==> config.mk <==
export PLATFORM = ihp-sg13g2
export DESIGN_NAME = uart_rx_oversampled
export DESIGN_NICKNAME = d
export VERILOG_FILES = /design/src/rtl/uart_rx_oversampled.sv
export SDC_FILE = /design/constraint.sdc
export NUM_CORES = 1
export LEC_CHECK = 0
export BUFFER_PORTS_ARGS = -buffer_cell sg13g2_buf_4
export CAP_MARGIN = 20
export CORE_MARGIN = 20
export CORE_UTILIZATION = 55
export DETAILED_ROUTE_END_ITERATION = 10
export PLACE_DENSITY = 0.83
export SLEW_MARGIN = 20
export SYNTH_ARGS = -nofsm -noshare
export SYNTH_HDL_FRONTEND = slang
export SYNTH_SLANG_ARGS = --single-unit
==> constraint.sdc <==
create_clock -name clk -period 1.3 [get_ports clk]
set_input_delay 0.26 -clock clk [delete_from_list [all_inputs] [get_ports clk]]
set_output_delay 0.26 -clock clk [all_outputs]
set_load 0.1 [all_outputs]
==> src/rtl/uart_rx_oversampled.sv <==
// ----------------------------------------------------------------------------
// uart_rx_oversampled
//
// Purpose:
//   Serial UART receiver. Each clk cycle is one oversample tick; a bit lasts
//   OVERSAMPLE ticks. Frame: start(0), DATA_BITS data bits LSB first, optional
//   parity bit, two stop bits(1), line idles high. Each received frame is
//   presented as a one-cycle dv pulse together with the byte and its
//   parity/frame error flags; those outputs then hold until the next dv.
//
// Ports:
//   clk            in   1          system clock, OVERSAMPLE x bit rate
//   rst            in   1          synchronous, active-high reset
//   in             in   1          asynchronous serial line, idle high
//   parity_config  in   2          [1]=parity present, [0]=1 odd / 0 even;
//                                  captured when a start edge is detected
//   data           out  DATA_BITS  last received byte, held until next dv
//   dv             out  1          one-cycle pulse, data/flags valid
//   parity_error   out  1          parity mismatch on last frame
//   frame_error    out  1          a stop bit was sampled low on last frame
//   busy           out  1          receiver is not idle
//   state_dbg      out  3          current receiver state (debug observation)
//
// Handshake: dv is a pure strobe with no back-pressure. The byte and flags
// are guaranteed stable in the dv cycle and in every cycle after it until
// the next dv pulse; a consumer that misses the pulse still sees the value.
// ----------------------------------------------------------------------------
module uart_rx_oversampled #(
    parameter int OVERSAMPLE = 16,
    parameter int DATA_BITS  = 8
) (
    input  logic                 clk,
    input  logic                 rst,
    input  logic                 in,
    input  logic [1:0]           parity_config,
    output logic [DATA_BITS-1:0] data,
    output logic                 dv,
    output logic                 parity_error,
    output logic                 frame_error,
    output logic                 busy,
    output logic [2:0]           state_dbg
);

    localparam int TW = $clog2(OVERSAMPLE);
    localparam int BW = $clog2(DATA_BITS);

    // Start bit is confirmed half a bit after the edge; from then on every
    // full bit period lands in the middle of the next bit.
    localparam logic [TW-1:0] TICK_MID  = TW'(OVERSAMPLE / 2 - 1);
    localparam logic [TW-1:0] TICK_LAST = TW'(OVERSAMPLE - 1);
    localparam logic [BW-1:0] BIT_LAST  = BW'(DATA_BITS - 1);

    typedef enum logic [2:0] {
        ST_IDLE   = 3'd0,
        ST_START  = 3'd1,
        ST_DATA   = 3'd2,
        ST_PARITY = 3'd3,
        ST_STOP1  = 3'd4,
        ST_STOP2  = 3'd5
    } state_t;

    state_t               state_q, state_d;
    logic                 sync1_q, sync1_d;
    logic                 sync2_q, sync2_d;
    logic                 armed_q, armed_d;
    logic [TW-1:0]        tick_q, tick_d;
    logic [BW-1:0]        bit_q, bit_d;
    logic [1:0]           cfg_q, cfg_d;
    logic [DATA_BITS-1:0] shift_q, shift_d;
    logic                 stop_bad_q, stop_bad_d;
    logic                 par_bad_q, par_bad_d;
    logic [DATA_BITS-1:0] data_q, data_d;
    logic                 dv_q, dv_d;
    logic                 parity_error_q, parity_error_d;
    logic                 frame_error_q, frame_error_d;
    logic                 busy_q, busy_d;

    logic s_in;
    logic tick_last;

    assign s_in      = sync2_q;
    assign tick_last = (tick_q == TICK_LAST);

    always_comb begin
        sync1_d        = in;
        sync2_d        = sync1_q;
        state_d        = state_q;
        armed_d        = armed_q;
        tick_d         = tick_q;
        bit_d          = bit_q;
        cfg_d          = cfg_q;
        shift_d        = shift_q;
        stop_bad_d     = stop_bad_q;
        par_bad_d      = par_bad_q;
        data_d         = data_q;
        dv_d           = 1'b0;
        parity_error_d = parity_error_q;
        frame_error_d  = frame_error_q;

        unique case (state_q)
            ST_IDLE: begin
                // Only a high-to-low transition counts as a start edge, so a
                // line stuck low after a break cannot spawn another frame.
                if (s_in) begin
                    armed_d = 1'b1;
                end
                if (armed_q && !s_in) begin
                    state_d = ST_START;
                    armed_d = 1'b0;
                    tick_d  = '0;
                    cfg_d   = parity_config;
                end
            end

            ST_START: begin
                tick_d = tick_q + TW'(1);
                if (tick_q == TICK_MID) begin
                    tick_d = '0;
                    if (s_in) begin
                        state_d = ST_IDLE;  // glitch: too short to be a start bit
                    end else begin
                        state_d = ST_DATA;
                        bit_d   = '0;
                    end
                end
            end

            ST_DATA: begin
                tick_d = tick_last ? '0 : tick_q + TW'(1);
                if (tick_last) begin
                    shift_d = {s_in, shift_q[DATA_BITS-1:1]};
                    bit_d   = bit_q + BW'(1);
                    if (bit_q == BIT_LAST) begin
                        state_d    = cfg_q[1] ? ST_PARITY : ST_STOP1;
                        stop_bad_d = 1'b0;
                        par_bad_d  = 1'b0;
                    end
                end
            end

            ST_PARITY: begin
                tick_d = tick_last ? '0 : tick_q + TW'(1);
                if (tick_last) begin
                    // XOR over data and parity bit must equal 1 for odd, 0 for even.
                    par_bad_d = ((^shift_q) ^ s_in) != cfg_q[0];
                    state_d   = ST_STOP1;
                end
            end

            ST_STOP1: begin
                tick_d = tick_last ? '0 : tick_q + TW'(1);
                if (tick_last) begin
                    stop_bad_d = !s_in;
                    state_d    = ST_STOP2;
                end
            end

            ST_STOP2: begin
                tick_d = tick_last ? '0 : tick_q + TW'(1);
                if (tick_last) begin
                    dv_d           = 1'b1;
                    data_d         = shift_q;
                    parity_error_d = par_bad_q;
                    frame_error_d  = stop_bad_q | !s_in;
                    state_d        = ST_IDLE;
                end
            end

            default: begin
                state_d = ST_IDLE;
            end
        endcase

        busy_d = (state_d != ST_IDLE);
    end

    always_ff @(posedge clk) begin
        if (rst) begin
            sync1_q        <= 1'b1;
            sync2_q        <= 1'b1;
            state_q        <= ST_IDLE;
            armed_q        <= 1'b0;
            tick_q         <= '0;
            bit_q          <= '0;
            cfg_q          <= '0;
            shift_q        <= '0;
            stop_bad_q     <= 1'b0;
            par_bad_q      <= 1'b0;
            data_q         <= '0;
            dv_q           <= 1'b0;
            parity_error_q <= 1'b0;
            frame_error_q  <= 1'b0;
            busy_q         <= 1'b0;
        end else begin
            sync1_q        <= sync1_d;
            sync2_q        <= sync2_d;
            state_q        <= state_d;
            armed_q        <= armed_d;
            tick_q         <= tick_d;
            bit_q          <= bit_d;
            cfg_q          <= cfg_d;
            shift_q        <= shift_d;
            stop_bad_q     <= stop_bad_d;
            par_bad_q      <= par_bad_d;
            data_q         <= data_d;
            dv_q           <= dv_d;
            parity_error_q <= parity_error_d;
            frame_error_q  <= frame_error_d;
            busy_q         <= busy_d;
        end
    end

    assign data         = data_q;
    assign dv           = dv_q;
    assign parity_error = parity_error_q;
    assign frame_error  = frame_error_q;
    assign busy         = busy_q;
    assign state_dbg    = state_q;

endmodule

# After elaboration in Yosys (flattened, before gate mapping)
# Cells that the tools add are included.
dict set report word_totals {
  regBits 37
  inputBits 5
}
dict set report op_classes {
  addsub 2
  eq_ne 16
  n_mux 27
  n_bitwise 3
  n_reduce_logical 20
}
# operator n
set op_table {}
lappend op_table {{3-bit 2-to-1 mux} 11}
lappend op_table {{3-bit one-hot mux with 6 select lines} 1}
lappend op_table {{2-bit inequality test (second input constant)} 7}
lappend op_table {{4-bit 2-to-1 mux} 3}
lappend op_table {{4-bit one-hot mux with 3 select lines} 1}
lappend op_table {{4-bit AND reduction} 3}
lappend op_table {{2-bit AND reduction} 5}
lappend op_table {{3-bit equality test (second input constant)} 3}
lappend op_table {{2-bit nonzero test} 4}
lappend op_table {{8-bit XOR reduction} 1}
lappend op_table {{1-bit 2-to-1 mux} 7}
lappend op_table {{3-bit by 2-bit equality test with 1-bit output (second input constant)} 2}
lappend op_table {{3-bit one-hot mux with 2 select lines} 1}
lappend op_table {{3-bit nonzero test} 2}
lappend op_table {{4-bit by 1-bit adder with 4-bit output (second input constant)} 1}
lappend op_table {{4-bit by 3-bit equality test with 1-bit output (second input constant)} 1}
lappend op_table {{4-bit equality test (second input constant)} 1}
lappend op_table {{1-bit one-hot mux with 2 select lines} 2}
lappend op_table {{4-bit OR reduction} 1}
lappend op_table {{3-bit by 1-bit adder with 3-bit output (second input constant)} 1}
lappend op_table {{3-bit by 1-bit equality test with 1-bit output (second input constant)} 1}
lappend op_table {{3-bit logical NOT} 1}
lappend op_table {{2-bit 2-to-1 mux} 1}
lappend op_table {{2-bit OR reduction} 1}
lappend op_table {{other kinds (6)} 6}

# Logic depth before layout (Yosys ltp)
# Gate-level depths: netlist of the first run.
dict set report depth {
  word_depth 5
  mapped_depth 7
  ltp_nobuf 5
}

# Worst setup path after synthesis of the first run
# OpenSTA, ideal clock, no wires.
dict set report synth_path {
  path_kind {register to register}
  start {register state_q[1], in the netlist state_dbg[1]}
  end {register state_q[0], in the netlist state_dbg[0]}
  setup_ns 0.126
  arrival_time_ns 1.254
  required_time_ns 1.174
  setup_slack_ns -0.080
  path_stages_with_launch 6
  path_buffers 0
  cell_sequence {dfrbpq_1 > nand2b_2 > nor4_2 > and2_1 > a21oi_1 > a21oi_1}
}
dict set report synth_via {
  elab_chain_cells 2
  elab_cells_between_ends 7
  classes_between {eq/ne (5); mux (1); reduce/logical (1)}
}
# item line
set synth_lines {}
lappend synth_lines {{start, declared} 62} ;# state_t state_q, state_d;
lappend synth_lines {{start signal, assigned} 197} ;# state_q <= state_d;
lappend synth_lines {{3-bit equality test, or another cell as far along} 100} ;# unique case (state_q)
lappend synth_lines {{3-bit one-hot mux with 6 select lines *} 100}
# Mark *: on every way between the ends. The rest lies on a longest branch, timed or not.
# A chain may end at the register's enable or synchronous reset.

# Worst setup path after layout of the first run
dict set report layout_path {
  start {register tick_q[0]}
  end {register data_q[5], in the netlist data[5]}
}
dict set report layout_via {
  elab_chain_cells 2
}
# item line
set layout_lines {}
lappend layout_lines {{start, declared} 66} ;# logic [TW-1:0] tick_q, tick_d;
lappend layout_lines {{start signal, assigned} 199} ;# tick_q <= tick_d;
lappend layout_lines {{4-bit equality test} 82} ;# assign tick_last = (tick_q == TICK_LAST);
lappend layout_lines {{2-bit AND reduction (no line)} -}
lappend layout_lines {{end signal, assigned} 205} ;# data_q <= data_d;
lappend layout_lines {{end, declared} 72} ;# logic [DATA_BITS-1:0] data_q, data_d;
# No other way between the ends.

==> results of run 1 <==
==> state kept, by name, summed over array words and instances (netlist names) <==
name,cells
armed_q,1
bit_q,3
busy,1
cfg_q,2
data,8
dv,1
frame_error,1
par_bad_q,1
parity_error,1
s_in,1
shift_q,8
state_dbg,3
stop_bad_q,1
sync1_q,1
tick_q,4
==> cell usage in the layout (no fill, tap or decap), drive strengths merged <==
cell type	synthesis	final
buf	12	53
tiehi	1	37
and2	4	4
a221oi	1	1
nand3	4	4
nor2b	7	7
nand3b	1	1
inv	7	10
and4	1	1
nand2	44	44
nand4	1	1
a21o	3	3
nor3	7	7
dfrbpq	37	37
mux2	4	4
nor2	13	13
or4	1	1
nor4	3	3
xor2	1	1
nand2b	5	5
xnor2	9	9
a22oi	5	5
and3	1	1
a21oi	31	31
o21ai	11	11
or2	3	3
==> path summary, 6_finish.rpt <==
| kind | to | cells past startpoint | from | slack, ps |
|---|---|---|---|---|
| worst max-delay path | data[5] | 6 | tick_q[0] | 150 |
| worst min-delay path | tick_q[2] | 2 | rst | 200 |
| worst max register to register | data[5] | 6 | tick_q[0] | 150 |
| worst min register to register | s_in | 1 | sync1_q | 290 |
==> cell families after synthesis <==
family | after synthesis
and+or+nand+nor | 95
AOI/OAI and AO/OA | 51
DFF | 37
buffers and inverters | 19
xor gates and xnor gates | 10
muxes | 4
other | 1
==> report_power, final <==
group	internal (W)	switching (W)
combinational	0.0000248	0.0000457
sequential	0.00154	0.00000623
clock	0.000295	0.000266
total	0.00186	0.000317
==> area by class of cell <==
type	count	area, sq um	area share (%)
timing repair buffer	40	428	10.1
clock inverter	3	16.3	0.383
inverter	7	38.1	0.895
multi-input combinational	160	1530	35.9
clock buffer	13	160	3.75
tie	37	269	6.31
sequential	37	1820	42.7
==> critical path, cell delays in order, from the launching register on <==
cell      delay (ps)
dfrbpq_1         250
and4_1           190
buf_1            160
nand3_1          160
buf_1            150
nand2_1           60
a21oi_1           70
==> stage by stage <==
stage | cells | util (%) | worst slack, ps | power [W]
after floorplan | 253 | - | 109 | 0.00162
after global placement | 281 | 68.2 | 190 | 0.00163
after detailed placement | 281 | 68.2 | 164 | 0.00164
after CTS | 297 | 71.1 | 141 | 0.00219
after global routing | 297 | 71.1 | 25.6 | 0.00226
final | 297 | 71.1 | 147 | 0.00218
==> routing by layer <==
metal | GRT usage [%] | share of wire, %
Metal2 | 15.5 | 52
Metal3 | 9.87 | 46
Metal4 | 0 | 2.5
Metal5 | 0 | 0
==> run summary, run 1 <==
The leakage power total was 125 nW; the worst-case vdd ir drop was 3.78 mV. Dividing the detail-routed wire length by the instance count gives 19.5 um. After clock tree synthesis, the clock-pin slew on the worst setup and hold paths is 40 ps.

By count the netlist is led by 44 x nand2_1, 37 x dfrbpq_1, 31 x a21oi_1. The design received a total of 0 well taps at floorplan. The synthesized netlist devotes 13.9% of its cell area to compound gates.

The number of synthesized register bits came out at 37. For the post-placement cell area, the log shows 4080 sq um. For this design, the CTS-stage hold fixing added 0 buffers.

Wire segments on Metal3 add up to 2640 um in the final route. The class of the most critical setup path is reg2reg. The CTS buffer count was 9; the mux contribution to synthesized area was 2.12%.

Buffers added to address setup during post-CTS repair amount to 0. Summing every instance area after synthesis gives 3500 sq um. Setup violations remaining at the end of the flow were counted as 0. Measured against its own limit, the worst slew margin works out to 91.2%.

For the total number of H-tree levels, the log shows 3. The clock arrives with 5.56 ps of skew. In the routed design, unresolved DRC markers number 0.

The initial utilization of the core area, before any placement, comes to 58.5%. The global-route wire length before repair was 9880 um. STA classifies the critical path endpoint as a register. The critical path startpoint category is a register. The synthesized design spends more area on one cell type than any other, namely dfrbpq_1.

The number of top-level pins was 20; the parity-gate share of the synthesized area counting xor and xnor cells was 4.15%. Wire segments on Metal4 add up to 143 um in the final route. The final layout contains 297 nets. The run gives 0 as the final global-route overflow total. TritonCTS built the clock tree.

Post-CTS repair changed the size of 0 cells. Dominant combinational cell family by area after synthesis: simple AND/OR/NAND/NOR gates. The data required time at the worst endpoint is 1400 ps, and the worst-skew pair later-pin latency is 220 ps. The floorplan step set the die width to 120 um. The tools report the hold violation count in the final report as 0.

For the worst setup path, the data arrival time is 1250 ps. After detailed routing, the total wire length is 5800 um. The detailed router put a total of 3010 um of wire on Metal2. The logs give 1715 for the via count of the first global-routing pass and 14300 sq um for the overall die area.

Of the cells placed in the final design, the portion with a size suffix greater than 1 is 12.5%. The number of antenna cells inserted is 0. The number of clock sinks seen by CTS is 37, and the total half-perimeter wirelength after legalization and detailed placement is 4490 um. The worst path uses 88.7% of the clock period. The tools report the yosys synthesis warning count as 1. The count of standard-cell rows was 20; the achievable frequency was 867 MHz. The power density normalized to cell area was 512 nW/um^2; the number of buffers on the longest clock path was 2.

The max-fanout violation count is 0, and the global placement routability congestion is 0.487. Summed over its instances, the top area cell type makes up 51.8% of the synthesized netlist area. In this run the mean area of a mapped cell was 16.1 sq um.

The post-synthesis to final-layout area growth was 21.6%. The number of buffers added on ports was 19; the unique cell type count in the Yosys netlist was 33. After synthesis, the cell types taking the most area are dfrbpq_1 52%, nand2_1 9.1%, a21oi_1 8.0%. The tools report the pin count of the biggest net entering global routing as 9. In this run the worst hold path is classified as in2reg. Synthesis produced a netlist whose cell count is 217. Setup repair after global routing left no endpoint under its margin. Max-cap violations in this run came to 0.

The first-iteration detailed-routing DRC count came out at 89. The root buffer selected by CTS was buf_4. Adding up every negative setup slack in the final design gives 0 ps. Among all flip-flop cells after synthesis, the most frequent one is dfrbpq_1. The highest fanout seen on the critical path is 7, and the vertical extent of the die is 120 um. The run finished with clean final reports. The final instance area came out at 4260 sq um.

The detail route stage leaves a number of antenna-violating nets equal to 0. The tools report the number of antenna violations at the first check in global routing as 0. The total via count after detailed routing came out at 1618.

The synthesized-area fraction occupied by and/or/nand/nor cells is 23.5%, and the first-pass iteration count of the detailed router is 4. The worst path in the final design needs a cycle of 1150 ps, including I/O delays and setup. The most common cell in the synthesized netlist is nand2_1. Summing the sequential cell areas from Yosys gives 51.8% of the chip area. The measured slew at the worst slew-check pin is 220 ps, and the core box area is 5990 sq um.

The tools report the global-route usage over all layers as 6.17%. The detailed-route vias per instance came out at 5.45. Fill cells in the final layout number 308. The final hold slack came out at 197 ps. The tools report the number of pins with negative max-slew slack in the final report as 0.
No activity file was read; power rests on OpenSTA's default activity.
==> run 2: changes to the inputs <==
==> constraint.sdc (replaced) <==
create_clock -name clk -period 1.3 [get_ports clk]
set_input_delay 0.065 -clock clk [delete_from_list [all_inputs] [get_ports clk]]
set_output_delay 0.065 -clock clk [all_outputs]
set_load 0.1 [all_outputs]
==> run 2 against run 1 <==
Effect of this change: sequential share of layout area barely moved; power rose by 0.38%; cell count fell by 0.34%; critical endpoint is now data[2]; critical path depth did not move; largest power group unchanged; sequential power barely moved; register-to-register slack got worse by 50 ps; critical path type unchanged.
==> run summary, run 2 (synthesis gave the netlist of run 1 again) <==
The sum of routed wire segments on Metal2 is 3020 um, and the max-fanout violation count is 0. By startpoint and endpoint, the worst setup path is classified as reg2reg. The run gives 20 as the number of top-level pins. The overall die area was 14300 sq um; the DRC violation count after routing was 0. After global routing the overflow that remains totals 0.

At the pin with the least slew margin, the transition time is 212 ps. The total via count after detailed routing was 1630. The worst setup path is captured at a register.

Dividing total power by cell area gives a power density of 514 nW/um^2. In the final design database the tool counted 296 nets. In this run the tightest slew margin relative to its limit is 91.5%. Pin count of the biggest net entering global routing: 9.

In the layout the commonest cells are 44 x nand2_1, 37 x tiehi, 34 x dfrbpq_1. Using the TritonRoute via totals, the vias-per-cell ratio works out to 5.51. TritonCTS built the clock tree. The final core area utilization is 71.2%.

The congestion estimate from routability-driven global placement came to 0.481. Compared with the post-synthesis result, the final layout area differs by 21.7%. Final sum of negative setup slack: 0 ps. Worst min-delay path category: in2reg. The first-iteration detailed-routing DRC count is 138, and the vertical extent of the die is 120 um. The repair_antennas step left the layout with diodes totalling 0. Clock tree synthesis selected as its root buffer the cell buf_4. For this design the static power due to leakage is 125 nW. The clock input transition at the sequential cells of the worst setup and hold paths came out at 40 ps.

After layout, the worst path uses 92.6% of the clock period. CTS saw 37 sinks. The H-tree was split into 3 levels.

The routed design uses 218 um of Metal4 wire. The time the worst path needs with I/O delays and setup is 1200 ps. The routed wirelength normalized by instance count was 19.8 um. Setup violations remaining at the end of the flow were counted as 0. Gates resized during post-CTS repair numbered 0. Across the VDD grid, the largest voltage drop is 7.89 mV. STA puts the critical path data required time at 1400 ps. For this configuration, the core starts out at a cell density of 58.5%.

The region available for standard cell placement spans 5990 sq um. The routed design has 5870 um of wire. Max-cap violations in this run came to 0. The first detailed-routing pass ran for 4 iterations. The number of antenna violations at the first check in global routing is 0. In the final layout, the share of cells above drive strength 1 is 12.5%. The hold violation count in the final report is 0. The count of buffers added on input and output ports is 19. Across every metal layer, demand over resource in global routing totals 6.16%. Once detailed placement completed, the half-perimeter wirelength came to 4490 um. The worst clock skew was 10.1 ps; the critical path data arrival time was 1310 ps.

The total power draw was 0.00219 W; the final hold slack was 20.1 ps. For this floorplan the total number of well-tap instances is 0. The total Metal3 wirelength after detailed routing was 2630 um. The run finished with clean final reports.

For the number of buffers on the longest clock path, the log shows 2. Counting the buffers created by CTS gives 9. The tools report the count of standard-cell rows as 20. Leaving out fill and tap cells, the most frequent cell in the layout is nand2_1. From left edge to right edge, the die measures 120 um. The tools report the via count of the first global-routing pass as 1637.

The clock reaches the later pin of the worst-skew pair after 230 ps. Once detail routing completed, the nets flagged for antenna violations numbered 0. Highest fanout seen on the critical path: 7. Setup repair after global routing left no endpoint under its margin. The achievable frequency was 831 MHz; the number of pins with negative max-slew slack in the final report was 0. The first global-routing pass estimated 9800 um of wire. Critical path startpoint category: a register.
-- run 2: cell count changes in the layout (fill, tap and decap cells not counted) --
cell,change
dlygate4sd3_1,+1
buf_1,-2
-- run 2: per-layer routing --
layer / vias up / GRT usage, % / share of wire, %
Metal1: 882 / - / -
Metal2: 697 / 16.4 / 51
Metal3: 49 / 9.16 / 45
Metal4: 2 / 0.0337 / 3.7
Metal5: - / 0 / 0.085
-- run 2: final cells by class --
cell class              count  area, sq um
clock inverters             3         16.3
inverters                   7         38.1
multi-input cells         160         1530
fillers                   307         1730
tie cells                  37          269
flip-flops and latches     37         1820
repair buffers             39          430
clock buffers              13          160
-- run 2: critical path: stages, from the launching register on --
cell and delay, ps:
dfrbpq_1 250, and4_1 190, buf_1 160, nand3_1 170, buf_1 170, nand2_1 70
a21oi_1 70
-- run 2: worst paths after layout --
| path | startpoint | to | slack [ps] | cells past startpoint |
|---|---|---|---|---|
| min | in | sync1_q | 20 | 2 |
| max | tick_q[0] | data[2] | 100 | 6 |
| min reg2reg | sync1_q | s_in | 290 | 1 |
| max reg2reg | tick_q[0] | data[2] | 100 | 6 |
-- run 2: power by group --
group	switching, W	total [W]	internal, W
combinational	0.0000456	0.0000717	0.0000260
sequential	0.00000653	0.00155	0.00154
clock	0.000272	0.000568	0.000295
total	0.000325	0.00219	0.00186
-- run 2: stage by stage --
| stage | area [sq um] | instances | setup WS [ps] |
|---|---|---|---|
| after global routing | 4260 | 296 | 15.7 |
| after CTS | 4250 | 295 | 111 |
| after global placement | 4060 | 278 | 169 |
| final | 4260 | 296 | 96.7 |
| after detailed placement | 4060 | 278 | 150 |
| after floorplan | 3770 | 253 | 109 |
-- run 2: timing repair --
| action | 4_1_cts | 5_1_grt |
|---|---|---|
| setup buffers | 0 | 1 |
| endpoints found under the hold margin | 3 | 0 |
| hold buffers | 1 | 0 |
| endpoints found under the setup margin | 0 | 1 |
==> run 3: changes to the inputs <==
--- a/config.mk
+++ b/config.mk
@@ -10,6 +10,7 @@
 export CORE_MARGIN = 20
 export CORE_UTILIZATION = 55
 export DETAILED_ROUTE_END_ITERATION = 10
+export HOLD_SLACK_MARGIN = 0.12
 export PLACE_DENSITY = 0.83
 export SLEW_MARGIN = 20
 export SYNTH_ARGS = -nofsm -noshare
==> run 3 against run 2 <==
Effect of this change: clock power decreased by 0.9%; setup slack better by 3.1 ps; non-clock buffer count grew 3; first-iteration DRC count is 16% lower; fmax increased by 0.26%.
==> run summary, run 3 (synthesis gave the netlist of run 1 again) <==
The run finished with clean final reports. Clock latency on the worst-skew pair, taken at its later pin, is 230 ps. For the max-cap violation count, the log shows 0. For the pin with the worst max-slew slack, the measured transition is 214 ps.

The via count of the first global-routing pass is 1643. After global routing the overflow that remains totals 0. Worst min-delay path category: reg2reg. The count of nets left with antenna violations once routing finished came out at 0.

The max-fanout violation count is 0, and the tap cell count is 0. Entering global routing, the biggest net connects 9 pins. Of the available clock period, the critical path in the final layout requires 92.3%. After floorplanning, the core was divided into 20 placement rows. The time the worst path needs with I/O delays and setup was 1200 ps. The class of the most critical setup path is reg2reg. The final number of setup-violating endpoints is 0. The first detailed-routing pass took 4 iterations.

The clock passes through at most 2 buffers. After filler insertion, the fill cell instance count of the layout stands at 300. In the final layout, the share of cells above drive strength 1 is 12.4%. Routed length on Metal4: 284 um.

In the layout the commonest cells are 44 x nand2_1, 37 x tiehi, 34 x dfrbpq_1. The design draws 0.00219 W. TritonCTS built the clock tree. The run gives 5950 um as the routed wire length.

Once detailed placement completed, the half-perimeter wirelength came to 4490 um. The library cell used most frequently in the layout, excluding fill and tap cells, is nand2_1. Relative to the synthesized area, the layout overhead comes to 23.1%.

In the routed layout, each cell is associated on average with a via count of 5.48. Multi-input gate area in the final layout: 1530 sq um. The core box area came out at 5990 sq um. Top routing layer in use: Metal5. In this run the tool buffered the top-level ports with 19 buffer cells. After clock tree synthesis, the clock-pin slew on the worst setup and hold paths is 40 ps.

For this run, design rule violations remaining after detail routing come to 0. The run gives 150 ps as the worst slack at placement. The number of top-level pins is 20, and the number of nets in the finished design is 299. The critical path startpoint category is a register. For the worst setup path, the data arrival time is 1300 ps. The floorplan step set the die width to 120 um.

Worst-case vdd ir drop: 7.89 mV. The hold violation count in the final report is 0, and the CTS buffer count is 9. Registers take 1820 sq um. For the final hold slack, the log shows 291 ps.

The detailed router put a total of 3060 um of wire on Metal2. Total Metal3 wirelength after detailed routing: 2600 um. Routability-driven placement finished with a final weighted congestion of 0.481. The tools report the root buffer selected by CTS as buf_4. The tools report the worst clock skew as 8.45 ps. Global routing consumed, over all layers together, 6.23% of the routing resources.

Power spread over the standard cell area amounts to 508 nW/um^2. The leakage power total is 124 nW. Data on the critical path is required at its endpoint by 1400 ps. 0 antenna diodes ended up in the layout. STA classifies the critical path endpoint as a register.

First-iteration detailed-routing DRC count: 116. The worst pin sits at a relative slew slack of 91.5%. The smallest setup slack after layout is 99.8 ps, and the routed wirelength normalized by instance count is 19.9 um.

For the number of pins with negative max-slew slack in the final report, the log shows 0. Setup repair after global routing left no endpoint under its margin. For the final routed database, the setup TNS stands at 0 ps. Highest fanout seen on the critical path: 7.

The logs give 9900 um for the global-route wire length before repair and 3 for the total number of H-tree levels. The number of antenna violations at the first check in global routing was 0; the number of clock sinks seen by CTS was 37. The tools report the total via count after detailed routing as 1639.

Overall die area: 14300 sq um. The logs give 0 for the post-cts sizing count and 833 MHz for the achievable frequency. The tools report the starting density of the core as 58.5%.

In this run the vertical extent of the chip is 120 um.
==> run 3: cell types whose count changed in the layout (fill, tap and decap cells not counted), sizes merged <==
cell,previous run,this run
dlygate4sd3,1,4
==> run 3: worst paths after layout <==
check | from | end | cells after the start | slack, ps
setup reg to reg | tick_q[0] | data[2] | 6 | 100
hold reg to reg | sync1_q | s_in | 1 | 290
hold / removal | sync1_q | s_in | 1 | 290
setup / recovery | tick_q[0] | data[2] | 6 | 100
==> run 3: layout make-up <==
class,instances,area share (%)
clock buffer,13,3.71
clock inverter,3,0.379
inverter,7,0.884
multi-input combinational,160,35.5
sequential,37,42.2
tie,37,6.23
timing repair buffer,42,11.1
==> run 3: stage by stage <==
step | utilization, % | instances | area [sq um]
floorplan | - | 253 | 3770
global placement | 67.8 | 278 | 4060
detailed placement | 67.8 | 278 | 4060
CTS | 71.8 | 298 | 4300
global route | 72.0 | 299 | 4310
finish | 72.0 | 299 | 4310
==> run 3: worst max-delay path, stage by stage, from the launching register on <==
cell	delay [ps]
dfrbpq_1	250
and4_1	190
buf_1	160
nand3_1	170
buf_1	170
nand2_1	70
a21oi_1	70
==> run 3: power breakdown <==
part / internal (W) / switching [W] / total, W
Sequential: 0.00154 / 0.00000646 / 0.00155
Combinational: 0.0000308 / 0.0000466 / 0.0000774
Clock: 0.000295 / 0.000268 / 0.000563
==> run 3: repair_timing <==
action                                  in CTS  in global routing
endpoints found under the setup margin       0                  1
setup buffers                                0                  1
hold buffers                                 4                  0
hold endpoints to repair                     8                  0
==> run 3: routing by layer <==
metal   GRT usage, %  vias up
Metal1             -      886
Metal2          16.8      705
Metal3          9.11       46
Metal4        0.0337        2
Metal5             0        -
